$ cat src/rtl/hazard_scoreboard_if.sv
// ID-stage request and stall/issue response bundle for the hazard scoreboard.
// The master side is the ID stage; the slave side is the scoreboard.
interface hazard_scoreboard_if #(
  parameter int unsigned NREGS = 32
);
  logic             id_valid;
  logic [4:0]       id_rs1;
  logic [4:0]       id_rs2;
  logic             id_rs1_used;
  logic             id_rs2_used;
  logic [4:0]       id_rd;
  logic             id_regWrite;
  logic             id_memRead;
  logic             id_isMul;
  logic             flush;
  logic             stall;
  logic             issue;
  logic [NREGS-1:0] busy_vec;

  modport master (
    output id_valid, id_rs1, id_rs2, id_rs1_used, id_rs2_used, id_rd,
           id_regWrite, id_memRead, id_isMul, flush,
    input  stall, issue, busy_vec
  );

  modport slave (
    input  id_valid, id_rs1, id_rs2, id_rs1_used, id_rs2_used, id_rd,
           id_regWrite, id_memRead, id_isMul, flush,
    output stall, issue, busy_vec
  );
endinterface

$ cat src/rtl/hazard_scoreboard.sv
// Per-register pending counters that stall ID until long-latency results can be forwarded.
// Optional STALL_STATS_EN adds stall_cycles/raw_stalls performance counters.
module hazard_scoreboard #(
  parameter int unsigned NREGS    = 32,
  parameter int unsigned CNT_W    = 3,
  parameter int unsigned LOAD_LAT = 1,
  parameter int unsigned MUL_LAT  = 4
) (
  input  logic               clk,
  input  logic               reset_n,
  hazard_scoreboard_if.slave sb
`ifdef STALL_STATS_EN
  ,
  output logic [31:0]        stall_cycles,
  output logic [31:0]        raw_stalls
`endif
);

  localparam logic [4:0] Xzr = 5'd31;

  logic [CNT_W-1:0] cnt_q [NREGS];
  logic [CNT_W-1:0] cnt_d [NREGS];
  logic [CNT_W-1:0] lat;
  logic             raw, waw, stall, issue;

  always_comb begin
    lat = '0;
    if (sb.id_isMul) begin
      lat = CNT_W'(MUL_LAT);
    end else if (sb.id_memRead) begin
      lat = CNT_W'(LOAD_LAT);
    end
  end

  always_comb begin
    raw   = (sb.id_rs1_used && (sb.id_rs1 != Xzr) && (cnt_q[sb.id_rs1] != '0)) ||
            (sb.id_rs2_used && (sb.id_rs2 != Xzr) && (cnt_q[sb.id_rs2] != '0));
    // An older write still outstanding past our own latency would retire after us.
    waw   = sb.id_regWrite && (sb.id_rd != Xzr) && (cnt_q[sb.id_rd] > lat);
    stall = sb.id_valid && !sb.flush && (raw || waw);
    issue = sb.id_valid && !stall && !sb.flush;
  end

  always_comb begin
    for (int unsigned i = 0; i < NREGS; i++) begin
      cnt_d[i] = '0;
      if (!sb.flush && (cnt_q[i] != '0)) begin
        cnt_d[i] = cnt_q[i] - 1'b1;
      end
    end
    if (issue && sb.id_regWrite && (sb.id_rd != Xzr)) begin
      cnt_d[sb.id_rd] = lat;
    end
    cnt_d[NREGS-1] = '0;
  end

  always_ff @(posedge clk or negedge reset_n) begin
    if (!reset_n) begin
      cnt_q <= '{default: '0};
    end else begin
      cnt_q <= cnt_d;
    end
  end

  always_comb begin
    sb.stall    = stall;
    sb.issue    = issue;
    sb.busy_vec = '0;
    for (int unsigned i = 0; i < NREGS; i++) begin
      sb.busy_vec[i] = (cnt_q[i] != '0);
    end
  end

`ifdef STALL_STATS_EN
  logic [31:0] stall_cycles_q, stall_cycles_d;
  logic [31:0] raw_stalls_q, raw_stalls_d;

  always_comb begin
    stall_cycles_d = stall_cycles_q + 32'(stall);
    raw_stalls_d   = raw_stalls_q + 32'(stall && raw);
  end

  always_ff @(posedge clk or negedge reset_n) begin
    if (!reset_n) begin
      stall_cycles_q <= '0;
      raw_stalls_q   <= '0;
    end else begin
      stall_cycles_q <= stall_cycles_d;
      raw_stalls_q   <= raw_stalls_d;
    end
  end

  assign stall_cycles = stall_cycles_q;
  assign raw_stalls   = raw_stalls_q;
`endif

endmodule

$ cat src/flat_wrapper.sv
// flat-port wrapper written by rule: the top's interface ports become plain ports
module hazard_scoreboard_flat 
#(
  parameter int unsigned NREGS    = 32,
  parameter int unsigned CNT_W    = 3,
  parameter int unsigned LOAD_LAT = 1,
  parameter int unsigned MUL_LAT  = 4
)
  (clk, reset_n, sb_id_valid, sb_id_rs1, sb_id_rs2, sb_id_rs1_used, sb_id_rs2_used, sb_id_rd, sb_id_regWrite, sb_id_memRead, sb_id_isMul, sb_flush, sb_stall, sb_issue, sb_busy_vec);
  hazard_scoreboard_if #(.NREGS(NREGS)) sb_i ();
  input  logic clk;
  input  logic reset_n;
  input wire logic [$bits(sb_i.id_valid)-1:0] sb_id_valid;
  input wire logic [$bits(sb_i.id_rs1)-1:0] sb_id_rs1;
  input wire logic [$bits(sb_i.id_rs2)-1:0] sb_id_rs2;
  input wire logic [$bits(sb_i.id_rs1_used)-1:0] sb_id_rs1_used;
  input wire logic [$bits(sb_i.id_rs2_used)-1:0] sb_id_rs2_used;
  input wire logic [$bits(sb_i.id_rd)-1:0] sb_id_rd;
  input wire logic [$bits(sb_i.id_regWrite)-1:0] sb_id_regWrite;
  input wire logic [$bits(sb_i.id_memRead)-1:0] sb_id_memRead;
  input wire logic [$bits(sb_i.id_isMul)-1:0] sb_id_isMul;
  input wire logic [$bits(sb_i.flush)-1:0] sb_flush;
  output wire logic [$bits(sb_i.stall)-1:0] sb_stall;
  output wire logic [$bits(sb_i.issue)-1:0] sb_issue;
  output wire logic [$bits(sb_i.busy_vec)-1:0] sb_busy_vec;
  assign sb_i.id_valid = sb_id_valid;
  assign sb_i.id_rs1 = sb_id_rs1;
  assign sb_i.id_rs2 = sb_id_rs2;
  assign sb_i.id_rs1_used = sb_id_rs1_used;
  assign sb_i.id_rs2_used = sb_id_rs2_used;
  assign sb_i.id_rd = sb_id_rd;
  assign sb_i.id_regWrite = sb_id_regWrite;
  assign sb_i.id_memRead = sb_id_memRead;
  assign sb_i.id_isMul = sb_id_isMul;
  assign sb_i.flush = sb_flush;
  assign sb_stall = sb_i.stall;
  assign sb_issue = sb_i.issue;
  assign sb_busy_vec = sb_i.busy_vec;
  hazard_scoreboard #(.NREGS(NREGS), .CNT_W(CNT_W), .LOAD_LAT(LOAD_LAT), .MUL_LAT(MUL_LAT)) u_core (.clk(clk), .reset_n(reset_n), .sb(sb_i));
endmodule
$ cat config.mk
export PLATFORM = ihp-sg13g2
export DESIGN_NAME = hazard_scoreboard_flat
export DESIGN_NICKNAME = d
export VERILOG_FILES = /design/src/rtl/hazard_scoreboard_if.sv /design/src/rtl/hazard_scoreboard.sv /design/src/flat_wrapper.sv
export SDC_FILE = /design/constraint.sdc
export NUM_CORES = 1
export LEC_CHECK = 0
export BUFFER_PORTS_ARGS = -buffer_cell sg13g2_buf_2
export CORE_ASPECT_RATIO = 2
export CORE_MARGIN = 20
export CORE_UTILIZATION = 35
export CTS_CLUSTER_SIZE = 7
export DETAILED_ROUTE_END_ITERATION = 16
export PLACE_DENSITY = 0.53
export SLEW_MARGIN = 20
export SYNTH_ARGS = -nofsm -noshare
export SYNTH_HDL_FRONTEND = slang
export SYNTH_SLANG_ARGS = --single-unit
$ cat constraint.sdc
create_clock -name clk -period 2 [get_ports clk]
set_clock_uncertainty 0.05 [all_clocks]
set_input_delay 0.4 -clock clk [delete_from_list [all_inputs] [get_ports clk]]
set_output_delay 0.4 -clock clk [all_outputs]
set_load 0.03 [all_outputs]
==> results of run 1 <==
[worst paths after layout]
check | start | to | slack (ps)
setup reg to reg | u_core.cnt_q[83] | u_core.cnt_q[83] | -140
min in group asynchronous | reset_n | u_core.cnt_q[86] | 310
hold / removal | sb_flush | u_core.cnt_q[94] | 260
hold reg to reg | u_core.cnt_q[47] | u_core.cnt_q[46] | 300
setup / recovery | u_core.cnt_q[83] | sb_stall | -320
max in group asynchronous | reset_n | u_core.cnt_q[24] | 1070
[power by group]
part	internal, mW	switching [mW]	total (mW)
Clock	1.20	0.621	1.82
Combinational	0.217	0.251	0.468
Sequential	2.52	0.00179	2.52
[critical path, cell delays in order (launching register included)]
cell and delay [ps]:
sg13g2_dfrbpq_2 190, sg13g2_nor4_2 190, sg13g2_buf_2 140, sg13g2_mux4_1 170, sg13g2_nor2_1 40, sg13g2_or4_1 170
sg13g2_a221oi_1 160, sg13g2_o21ai_1 110, sg13g2_buf_4 110, sg13g2_a21oi_2 80, sg13g2_buf_2 90, sg13g2_nor2_2 30
sg13g2_buf_8 80
[placed cells by master (no fill, tap or decap), types with 13 or more instances in the layout]
cell type	synthesis	routed
sg13g2_a22oi_1	13	13
sg13g2_mux4_1	20	20
sg13g2_inv_1	36	39
sg13g2_buf_2	18	98
sg13g2_nor3_2	30	30
sg13g2_buf_1	39	220
sg13g2_nor3_1	90	90
sg13g2_buf_4	10	19
sg13g2_nand3_1	25	25
sg13g2_dfrbpq_1	93	91
sg13g2_a21oi_1	40	39
sg13g2_nor2b_1	43	43
sg13g2_mux2_1	52	52
sg13g2_buf_8	6	26
sg13g2_and2_1	44	43
sg13g2_o21ai_1	46	46
sg13g2_nand2_1	25	25
sg13g2_nand2b_1	43	43
sg13g2_nor2_1	57	56
sg13g2_buf_16	0	17
[through the flow]
stage	instances	util	hold WS, ps	power, mW	worst slack (ps)
after global routing	1104	0.457	224	4.94	-464
after global placement	1072	0.426	295	2.98	-377
after CTS	1104	0.457	239	4.83	-374
after detailed placement	1074	0.426	292	2.98	-563
after floorplan	794	-	249	2.80	-106
final	1104	0.457	265	4.81	-325
[layout make-up]
cell class                 instances  area, um2  area share
sequential                        93       4560       0.290
tie                                1       7.26    0.000462
clock buffer                      17        749      0.0477
clock inverter                     3       16.3     0.00104
multi-input combinational        590       6790       0.432
timing repair buffer             363       3400       0.216
inverter                          37        203      0.0129
[layer usage]
layer,track usage,vias up,routed length (um),part of all wire
Metal1,-,3523,-,-
Metal2,0.284,3449,21500,0.57
Metal3,0.116,318,12900,0.34
Metal4,0.00943,4,3280,0.087
Metal5,0,-,12,0.00032
[timing repair]
action                                  in CTS  in global routing
hold buffers                                 0                  0
gates resized for setup                     31                  2
pin swaps                                   36                  3
endpoints found under the setup margin      95                 95
setup buffers                               10                  0
[cells by family after synthesis]
| group | Yosys count | share of synthesized area |
|---|---|---|
| compound gates | 115 | 0.0934 |
| buf+inv | 110 | 0.0763 |
| flops | 93 | 0.371 |
| mux | 72 | 0.139 |
| other cells | 1 | 0.000592 |
| simple gates | 403 | 0.319 |
==> results.md, run 1 <==
| Parameter | Value | Unit |
| --- | --- | --- |
| Number of synthesized register bits | 93 | - |
| HPWL Detailed | 31100 | um |
| Post-Synthesis Cells | 794 | - |
| Largest register by flop count | u_core.cnt_q | - |
| Starting density of the core | 0.356 | - |
| Mean post-synth cell area | 15.4 | um2 |
| Vertical die dimension | 305 | um |
| Path type of the worst min-delay path | primary input to flop | - |
| Cts bufs inserted | 17 | - |
| Kind of launch point of the worst setup path | flop | - |
| Cell area after synthesis | 12300 | um2 |
| Setup repair after global routing missed its margin | yes | - |
| # setup viols final | 93 | - |
| Leakage power figure | 1240 | nW |
| Violations in the final reports | fanout limit, setup timing | - |
| Number of library cell types mapped by synthesis | 34 | - |
| Run status | finished, violations left | - |
| Maximum number of pins on one net before global-route repair | 17 | - |
| Post-CTS clock slew at the launch and capture registers of the worst setup and hold paths | 30 | ps |
| Slew at the pin closest to its max-slew limit | 384 | ps |
| Overall routed net length | 37700 | um |
| Peak supply drop | 6.18 | mV |
| Synth top area share | 0.371 | - |
| Kind of critical path | flop to primary output | - |
| Max-slew headroom at the worst pin | 0.847 | - |
| Most area-consuming cells after synthesis | sg13g2_dfrbpq_1 (37%), sg13g2_mux2_1 (7.7%), sg13g2_nor3_1 (6.7%), sg13g2_mux4_1 (6.2%), sg13g2_nor3_2 (4.0%) | - |
| Total number of vias | 7294 | - |
| Number of DRC violations after detailed-routing iteration 0 | 640 | - |
| Ports placed on the boundary | 58 | - |
| Worst-case clock buffer depth | 2 | - |
| Total count of max-transition violations in the final report | 0 | - |
| Worst setup margin | -325 | ps |
| Leading cell type by number of instances after synthesis | sg13g2_dfrbpq_1 | - |
| Logic depth of the worst register-to-register path | 13 | - |
| Insertion delay of the later-clocked pin in the worst-skew pair | 300 | ps |
| Filler instances | 2176 | - |
| Antenna Cells | 0 | - |
| Most used DFF post-synth | sg13g2_dfrbpq_1 | - |
| WP data required | 1550 | ps |
| Clock tree from TritonCTS | built | - |
| TritonCTS sink count | 93 | - |
| Fraction of layout cells with a size suffix above 1 | 0.185 | - |
| Cell type with the highest aggregate area in the netlist | sg13g2_dfrbpq_1 | - |
| Detailed-route vias per instance | 6.61 | - |
| Largest registers | u_core.cnt_q (93) | - |
| Post-route ant nets | 0 | - |
| Placement Rows | 69 | - |
| Syn. warnings | 1 | - |
| Area added between synthesis and finish | 28.2 | % |
| Fmax | 0.430 | GHz |
| Wire length of the first global-routing pass | 54900 | um |
| DRT Pass-1 Iters | 5 | - |
| Final critical-path required period | 2320 | ps |
| Total Negative Setup Slacks | -7610 | ps |
| Maximum fanout along the worst path | 2 | - |
| Share of synthesized area occupied by flip-flops and latches | 0.371 | - |
| Average routed wire per standard cell | 34.1 | um |
| Ranking of synthesized cells by instance count | sg13g2_dfrbpq_1 (93), sg13g2_nor3_1 (90), sg13g2_nor2_1 (57), sg13g2_mux2_1 (52), sg13g2_o21ai_1 (46) | - |
| Total number of tap cells | 0 | - |
| DRC Markers | 0 | - |
| Max-cap viol count | 0 | - |
| Overall routing resource usage | 0.0981 | - |
| Core region area | 34400 | um2 |
| Final Cycle Share | 1.16 | - |
| Die area | 52500 | um2 |
| H-tree levels | 4 | - |
| Number of buffers inserted by port buffering | 56 | - |
| Final nets | 1127 | - |
| Clock root buffer | sg13g2_buf_8 | - |
| Cell area after placement | 14700 | um2 |
| Via count of the first global-routing pass | 7031 | - |
| Area of all placed cells without fillers | 15700 | um2 |
| Pwr Density | 306 | nW/um2 |
| Final hold viol count | 0 | - |
| Data arrival, critical path | 1870 | ps |
| Number of antenna violations at the first check in global routing | 0 | - |
| Worst setup EP type | primary output | - |
| Number of flip-flops in the largest register | 93 | - |
| Post-synthesis net count | 818 | - |
| Global-route congestion overflow total | 0 | - |
| Routability congestion estimate from global placement | 0.488 | - |
| Count of cells along the worst hold path | 2 | - |
| X dimension of the die | 172 | um |
| Pins over their fanout limit | 1 | - |
(Power assumes the default switching activity.)
==> run 2, diff against run 1 <==
--- a/config.mk
+++ b/config.mk
@@ -8,3 +8,3 @@
 export BUFFER_PORTS_ARGS = -buffer_cell sg13g2_buf_2
-export CORE_ASPECT_RATIO = 2
+export CORE_ASPECT_RATIO = 0.7
 export CORE_MARGIN = 20
@@ -13,3 +13,3 @@
 export DETAILED_ROUTE_END_ITERATION = 16
-export PLACE_DENSITY = 0.53
+export PLACE_DENSITY = 0.51
 export SLEW_MARGIN = 20
==> constraint.sdc (replaced) <==
create_clock -name clk -period 2.68 [get_ports clk]
set_clock_uncertainty 0.05 [all_clocks]
set_input_delay 0.268 -clock clk [delete_from_list [all_inputs] [get_ports clk]]
set_output_delay 0.268 -clock clk [all_outputs]
set_load 0.03 [all_outputs]
==> run 2 against run 1 <==
Against the previous run: the run ends with fanout limit unresolved; total power down 28%; die area down 1.3%; highest routed layer unchanged; clock power down 26%; sequential cell count unchanged; register-to-register slack better by 520 ps; sequential power down 25%; cell count down 20%; first-iteration DRC count down 45%.
==> results.md, run 2 (same netlist as run 1, synthesis figures left out) <==
| Parameter | Value | Unit |
| --- | --- | --- |
| TritonCTS sink count | 93 | - |
| Wire length of the first global-routing pass | 49900 | um |
| Kind of cell with the highest combined delay on the critical path | compound AO/OA/AOI/OAI gates | - |
| Run status | finished, violations left | - |
| Violations in the final reports | fanout limit | - |
| Number of DRC violations after detailed-routing iteration 0 | 352 | - |
| Path type of the worst min-delay path | primary input to flop | - |
| Most common cell type on the critical path | sg13g2_a221oi_1 | - |
| Post CTS Setup Buffer Count | 0 | - |
| Count of buffer and inverter cells on the critical path | 3 | - |
| DRC Markers | 0 | - |
| X dimension of the die | 264 | um |
| Worst-path cell chain | nor3_1, inv_1, a22oi_1, a21o_1, a221oi_1, a221oi_1, o21ai_1, buf_1, a21oi_1, and2_1, buf_2 | - |
| Global-route congestion overflow total | 0 | - |
| Worst stage delay on the critical path | 340 | ps |
| Clock tree from TritonCTS | built | - |
| Kind of critical path | flop to primary output | - |
| Most frequent cells in the layout | sg13g2_dfrbpq_1 (93), sg13g2_nor3_1 (90), sg13g2_buf_1 (77), sg13g2_buf_2 (66), sg13g2_nor2_1 (57) | - |
| HPWL Detailed | 27200 | um |
| WP data required | 2360 | ps |
| Worst-case clock buffer depth | 2 | - |
| Setup repair after global routing missed its margin | no | - |
| Total number of tap cells | 0 | - |
| Number of antenna violations at the first check in global routing | 0 | - |
| Total number of vias | 6304 | - |
| Number of flip-flops in the largest register | 93 | - |
| Maximum fanout along the worst path | 8 | - |
| Overall routing resource usage | 0.0853 | - |
| Largest register by flop count | u_core.cnt_q | - |
| Worst setup EP type | primary output | - |
| Vertical die dimension | 197 | um |
| Placement Rows | 40 | - |
| Max-slew headroom at the worst pin | 0.777 | - |
| Routability congestion estimate from global placement | 0.532 | - |
| Placement Setup Slack | 177 | ps |
| Pins over their fanout limit | 1 | - |
| Antenna Cells | 0 | - |
| Kind of launch point of the worst setup path | flop | - |
| Die area | 51900 | um2 |
| Post-cts resize count | 0 | - |
| Post-route ant nets | 0 | - |
| Via count of the first global-routing pass | 6545 | - |
| Data arrival, critical path | 2180 | ps |
| Number of placed instances, taps included | 866 | - |
| Area added between synthesis and finish | 10.0 | % |
| Slowest library cell on the worst path | sg13g2_nor3_1 | - |
| Fin cells | 886 | - |
| Total Negative Setup Slacks | 0 | ps |
| Insertion delay of the later-clocked pin in the worst-skew pair | 300 | ps |
| Total count of max-transition violations in the final report | 0 | - |
| Average routed wire per standard cell | 38.1 | um |
| Util after Layout | 0.400 | - |
| Power, Total | 3.49 | mW |
| Most common cell after layout, fill and taps aside | sg13g2_dfrbpq_1 | - |
| Slew at the pin closest to its max-slew limit | 560 | ps |
| Final nets | 909 | - |
| Clock root buffer | sg13g2_buf_8 | - |
| DRT Pass-1 Iters | 4 | - |
| Number of hold-repair buffers added at the cts stage | 0 | - |
| Overall routed net length | 33700 | um |
| Cts bufs inserted | 17 | - |
| H-tree levels | 4 | - |
| Fmax | 0.400 | GHz |
| Final critical-path required period | 2500 | ps |
| Core region area | 33700 | um2 |
| Number of buffers inserted by port buffering | 56 | - |
| Detailed-route vias per instance | 7.12 | - |
| Largest registers | u_core.cnt_q (93) | - |
| Worst setup margin | 179 | ps |
| # setup viols final | 0 | - |
| Starting density of the core | 0.363 | - |
| Max-cap viol count | 0 | - |
| Peak supply drop | 3.03 | mV |
| Fraction of layout cells with a size suffix above 1 | 0.139 | - |
| Pwr Density | 259 | nW/um2 |
| Post-CTS clock slew at the launch and capture registers of the worst setup and hold paths | 30 | ps |
| Filler instances | 2141 | - |
| Ports placed on the boundary | 58 | - |
| Final hold viol count | 0 | - |
| Final Cycle Share | 0.933 | - |
| Leakage power figure | 1330 | nW |
| Maximum number of pins on one net before global-route repair | 17 | - |
-- run 2: changes by cell type in the layout (fill, tap and decap cells not counted), moves of 2 or more --
cell             change
sg13g2_buf_4        -18
sg13g2_buf_2        -32
sg13g2_dfrbpq_2      -2
sg13g2_buf_8        -24
sg13g2_dfrbpq_1      +2
sg13g2_buf_1       -143
-- run 2: path summary, 6_finish.rpt --
kind | from | endpoint | slack [ps] | cells after the start
min | sb_flush | u_core.cnt_q[7] | 150 | 2
max reg2reg | u_core.cnt_q[12] | u_core.cnt_q[86] | 380 | 10
max | u_core.cnt_q[12] | sb_issue | 180 | 11
min reg2reg | u_core.cnt_q[23] | u_core.cnt_q[22] | 290 | 2
min in group asynchronous | reset_n | u_core.cnt_q[61] | 310 | 2
max in group asynchronous | reset_n | u_core.cnt_q[35] | 1710 | 4
-- run 2: layout make-up --
class / count / area, um2 / share of cell area
Timing Repair Buffer: 145 / 1200 / 0.0886
Clock buffer: 17 / 749 / 0.0555
Multi-Input combinational cell: 590 / 6770 / 0.501
Sequential cell: 93 / 4560 / 0.338
Tie cell: 1 / 7.26 / 0.000538
Clock inverter: 3 / 16.3 / 0.00121
Inverter: 37 / 203 / 0.0151
-- run 2: metrics by stage --
stage,instance area [um2],hold WS (ps)
after floorplan,12300,249
after global placement,12700,275
after detailed placement,12700,286
after CTS,13500,130
after global routing,13500,139
final,13500,150
-- run 2: report_power, final --
| group | total (mW) | switching (mW) | internal, mW |
|---|---|---|---|
| Clock | 1.34 | 0.439 | 0.897 |
| Combinational | 0.270 | 0.171 | 0.0989 |
| Sequential | 1.88 | 0.00254 | 1.88 |
-- run 2: layer usage --
metal | vias to the layer above | routed length, um | track usage
Metal4 | 8 | 978 | 0.00267
Metal5 | - | 42 | 0
Metal1 | 3071 | - | -
Metal3 | 160 | 18000 | 0.166
Metal2 | 3065 | 14700 | 0.173
==> run 3, diff against run 2 <==
- CORE_ASPECT_RATIO: 0.7 -> 1.1
==> run 3 against run 2 <==
Against the previous run: the flow still finishes with violations (fanout limit); first-iteration DRC count increased by 19%; critical path depth unchanged; sequential cell count unchanged; sequential share of layout area decreased by 0.32 points; cell area increased by 1.0%; count of clock-buffer cells in the layout unchanged; global-route usage increased by 0.067 points; utilization decreased by 0.29 points; die area decreased by 0.43%; hold slack improved by 17 ps; cell count increased by 1.5%.
==> results.md, run 3 (same netlist as run 1, synthesis figures left out) <==
| Parameter | Value | Unit |
| --- | --- | --- |
| Run status | finished, violations left | - |
| Violations in the final reports | fanout limit | - |
| Critical Path End | sb_issue | - |
| Average routed wire per standard cell | 36.5 | um |
| Slowest library cell on the worst path | sg13g2_nor3_1 | - |
| Maximum number of pins on one net before global-route repair | 17 | - |
| TritonCTS sink count | 93 | - |
| Worst reg2reg startpoint | u_core.cnt_q[33] | - |
| Overall routing resource usage | 0.0860 | - |
| Area taken by flip-flops and latches | 4560 | um2 |
| Power, Total | 3.50 | mW |
| Maximum fanout along the worst path | 7 | - |
| HPWL Detailed | 26600 | um |
| Slew at the pin closest to its max-slew limit | 561 | ps |
| Fin cells | 899 | - |
| Core region area | 34300 | um2 |
| Number of hold-repair buffers added at the cts stage | 0 | - |
| Worst setup EP type | primary output | - |
| Most common cell after layout, fill and taps aside | sg13g2_dfrbpq_1 | - |
| Largest registers | u_core.cnt_q (93) | - |
| Clock root buffer | sg13g2_buf_8 | - |
| Worst stage delay on the critical path | 320 | ps |
| DRC Markers | 0 | - |
| Peak supply drop | 4.91 | mV |
| Post-CTS clock slew at the launch and capture registers of the worst setup and hold paths | 30 | ps |
| Max-slew headroom at the worst pin | 0.776 | - |
| X dimension of the die | 219 | um |
| Logic depth of the worst register-to-register path | 11 | - |
| Total count of max-transition violations in the final report | 0 | - |
| Leakage power figure | 1350 | nW |
| Fmax | 0.394 | GHz |
| Pins over their fanout limit | 1 | - |
| # setup viols final | 0 | - |
| Largest register by flop count | u_core.cnt_q | - |
| Area added between synthesis and finish | 11.1 | % |
| Crit path depth | 11 | - |
| Path type of the worst min-delay path | primary input to asynchronous set/reset pin | - |
| Insertion delay of the later-clocked pin in the worst-skew pair | 300 | ps |
| Number of antenna violations at the first check in global routing | 0 | - |
| Kind of critical path | flop to primary output | - |
| Pwr Density | 257 | nW/um2 |
| Via count of the first global-routing pass | 6418 | - |
| Count of buffer and inverter cells on the critical path | 3 | - |
| Final nets | 922 | - |
| Clock tree from TritonCTS | built | - |
| Overall routed net length | 32800 | um |
| Number of DRC violations after detailed-routing iteration 0 | 418 | - |
| Util after Layout | 0.397 | - |
| Number of flip-flops in the largest register | 93 | - |
| Detailed-route vias per instance | 7.06 | - |
| Ports placed on the boundary | 58 | - |
| Antenna Cells | 0 | - |
| Number of placed instances, taps included | 878 | - |
| Worst-path cell chain | nor3_1, mux2_1, a21o_1, nand3_1, a221oi_1, o21ai_1, buf_2, buf_2, a21oi_2, and2_1, buf_2 | - |
| Crit. Startpoint | u_core.cnt_q[33] | - |
| Multi-input gate area | 6800 | um2 |
| Kind of launch point of the worst setup path | flop | - |
| Global-route congestion overflow total | 0 | - |
| Total number of vias | 6348 | - |
| Data arrival, critical path | 2220 | ps |
| Placement Rows | 51 | - |
| Vertical die dimension | 236 | um |
| Worst-case clock buffer depth | 2 | - |
| DRT Pass-1 Iters | 4 | - |
| Placement Setup Slack | 197 | ps |
| Final critical-path required period | 2540 | ps |
| Fraction of layout cells with a size suffix above 1 | 0.149 | - |
| Max-cap viol count | 0 | - |
| Starting density of the core | 0.357 | - |
| WP data required | 2360 | ps |
| H-tree levels | 4 | - |
| Setup repair after global routing missed its margin | no | - |
| Kind of cell with the highest combined delay on the critical path | compound AO/OA/AOI/OAI gates | - |
| Final Cycle Share | 0.947 | - |
| Final hold viol count | 0 | - |
| Endpoint of the worst register-to-register path | u_core.cnt_q[35] | - |
| Die area | 51600 | um2 |
| Post-route ant nets | 0 | - |
| Cts bufs inserted | 17 | - |
| Total number of tap cells | 0 | - |
| Wire length of the first global-routing pass | 49000 | um |
| Most common cell type on the critical path | sg13g2_buf_2 | - |
| Total Negative Setup Slacks | 0 | ps |
| Routability congestion estimate from global placement | 0.523 | - |
| Minimum setup slack among reg-to-reg paths | 320 | ps |
| Number of buffers inserted by port buffering | 56 | - |
| Most frequent cells in the layout | sg13g2_dfrbpq_1 (92), sg13g2_nor3_1 (86), sg13g2_buf_1 (85), sg13g2_buf_2 (72), sg13g2_nor2_1 (57) | - |
| Filler instances | 2189 | - |
| Worst setup margin | 141 | ps |
[run 3: what timing repair did]
item / 4_1_cts / 5_1_grt
pin swaps: 2 / 2
endpoints found under the setup margin: 1 / 2
hold endpoints to repair: 0 / 0
gates resized for setup: 4 / 3
gates cloned: 0 / 0
setup buffers: 1 / 0
[run 3: where the power goes]
group | total, mW | switching [mW] | internal, mW
Sequential | 1.88 | 0.00258 | 1.88
Combinational | 0.267 | 0.165 | 0.102
Clock | 1.35 | 0.453 | 0.897
[run 3: how the worst min path moves through the flow]
| stage | startpoint | endpoint | slack [ps] | cells past startpoint |
|---|---|---|---|---|
| 2_1_floorplan | u_core.cnt_q[23] | u_core.cnt_q[22] | 250 | 2 |
| 3_5_place_dp | u_core.cnt_q[23] | u_core.cnt_q[22] | 280 | 2 |
| 5_1_grt | reset_n | u_core.cnt_q[69] | 140 | 1 |
| 6_report | reset_n | u_core.cnt_q[69] | 170 | 1 |
| 3_3_place_gp | u_core.cnt_q[77] | u_core.cnt_q[76] | 270 | 2 |
| 4_1_cts | reset_n | u_core.cnt_q[69] | 150 | 1 |
[run 3: area by class of cell]
cell class,instances,area share
clock buffer,17,0.0550
clock inverter,3,0.00120
inverter,37,0.0149
multi-input combinational,590,0.499
sequential,93,0.334
tie,1,0.000532
timing repair buffer,158,0.0949
[run 3: metal layers]
layer,GRT usage,wire length [um]
Metal2,0.219,17200
Metal3,0.131,14300
Metal4,0.00441,1280
Metal5,0,29
[run 3: stage by stage]
step	area, um2	hold slack (ps)
finish	13600	166
global route	13600	139
CTS	13600	147
detailed placement	12800	282
global placement	12800	273
floorplan	12300	249
[run 3: worst reg2reg max path, stage delays in order, from the launching register on]
cell	delay, ps
sg13g2_dfrbpq_1	210
sg13g2_nor3_1	330
sg13g2_mux2_1	200
sg13g2_a21o_1	130
sg13g2_nand3_1	90
sg13g2_a221oi_1	280
sg13g2_o21ai_1	100
sg13g2_buf_2	140
sg13g2_buf_2	150
sg13g2_or4_1	260
sg13g2_buf_1	170
sg13g2_o21ai_1	130
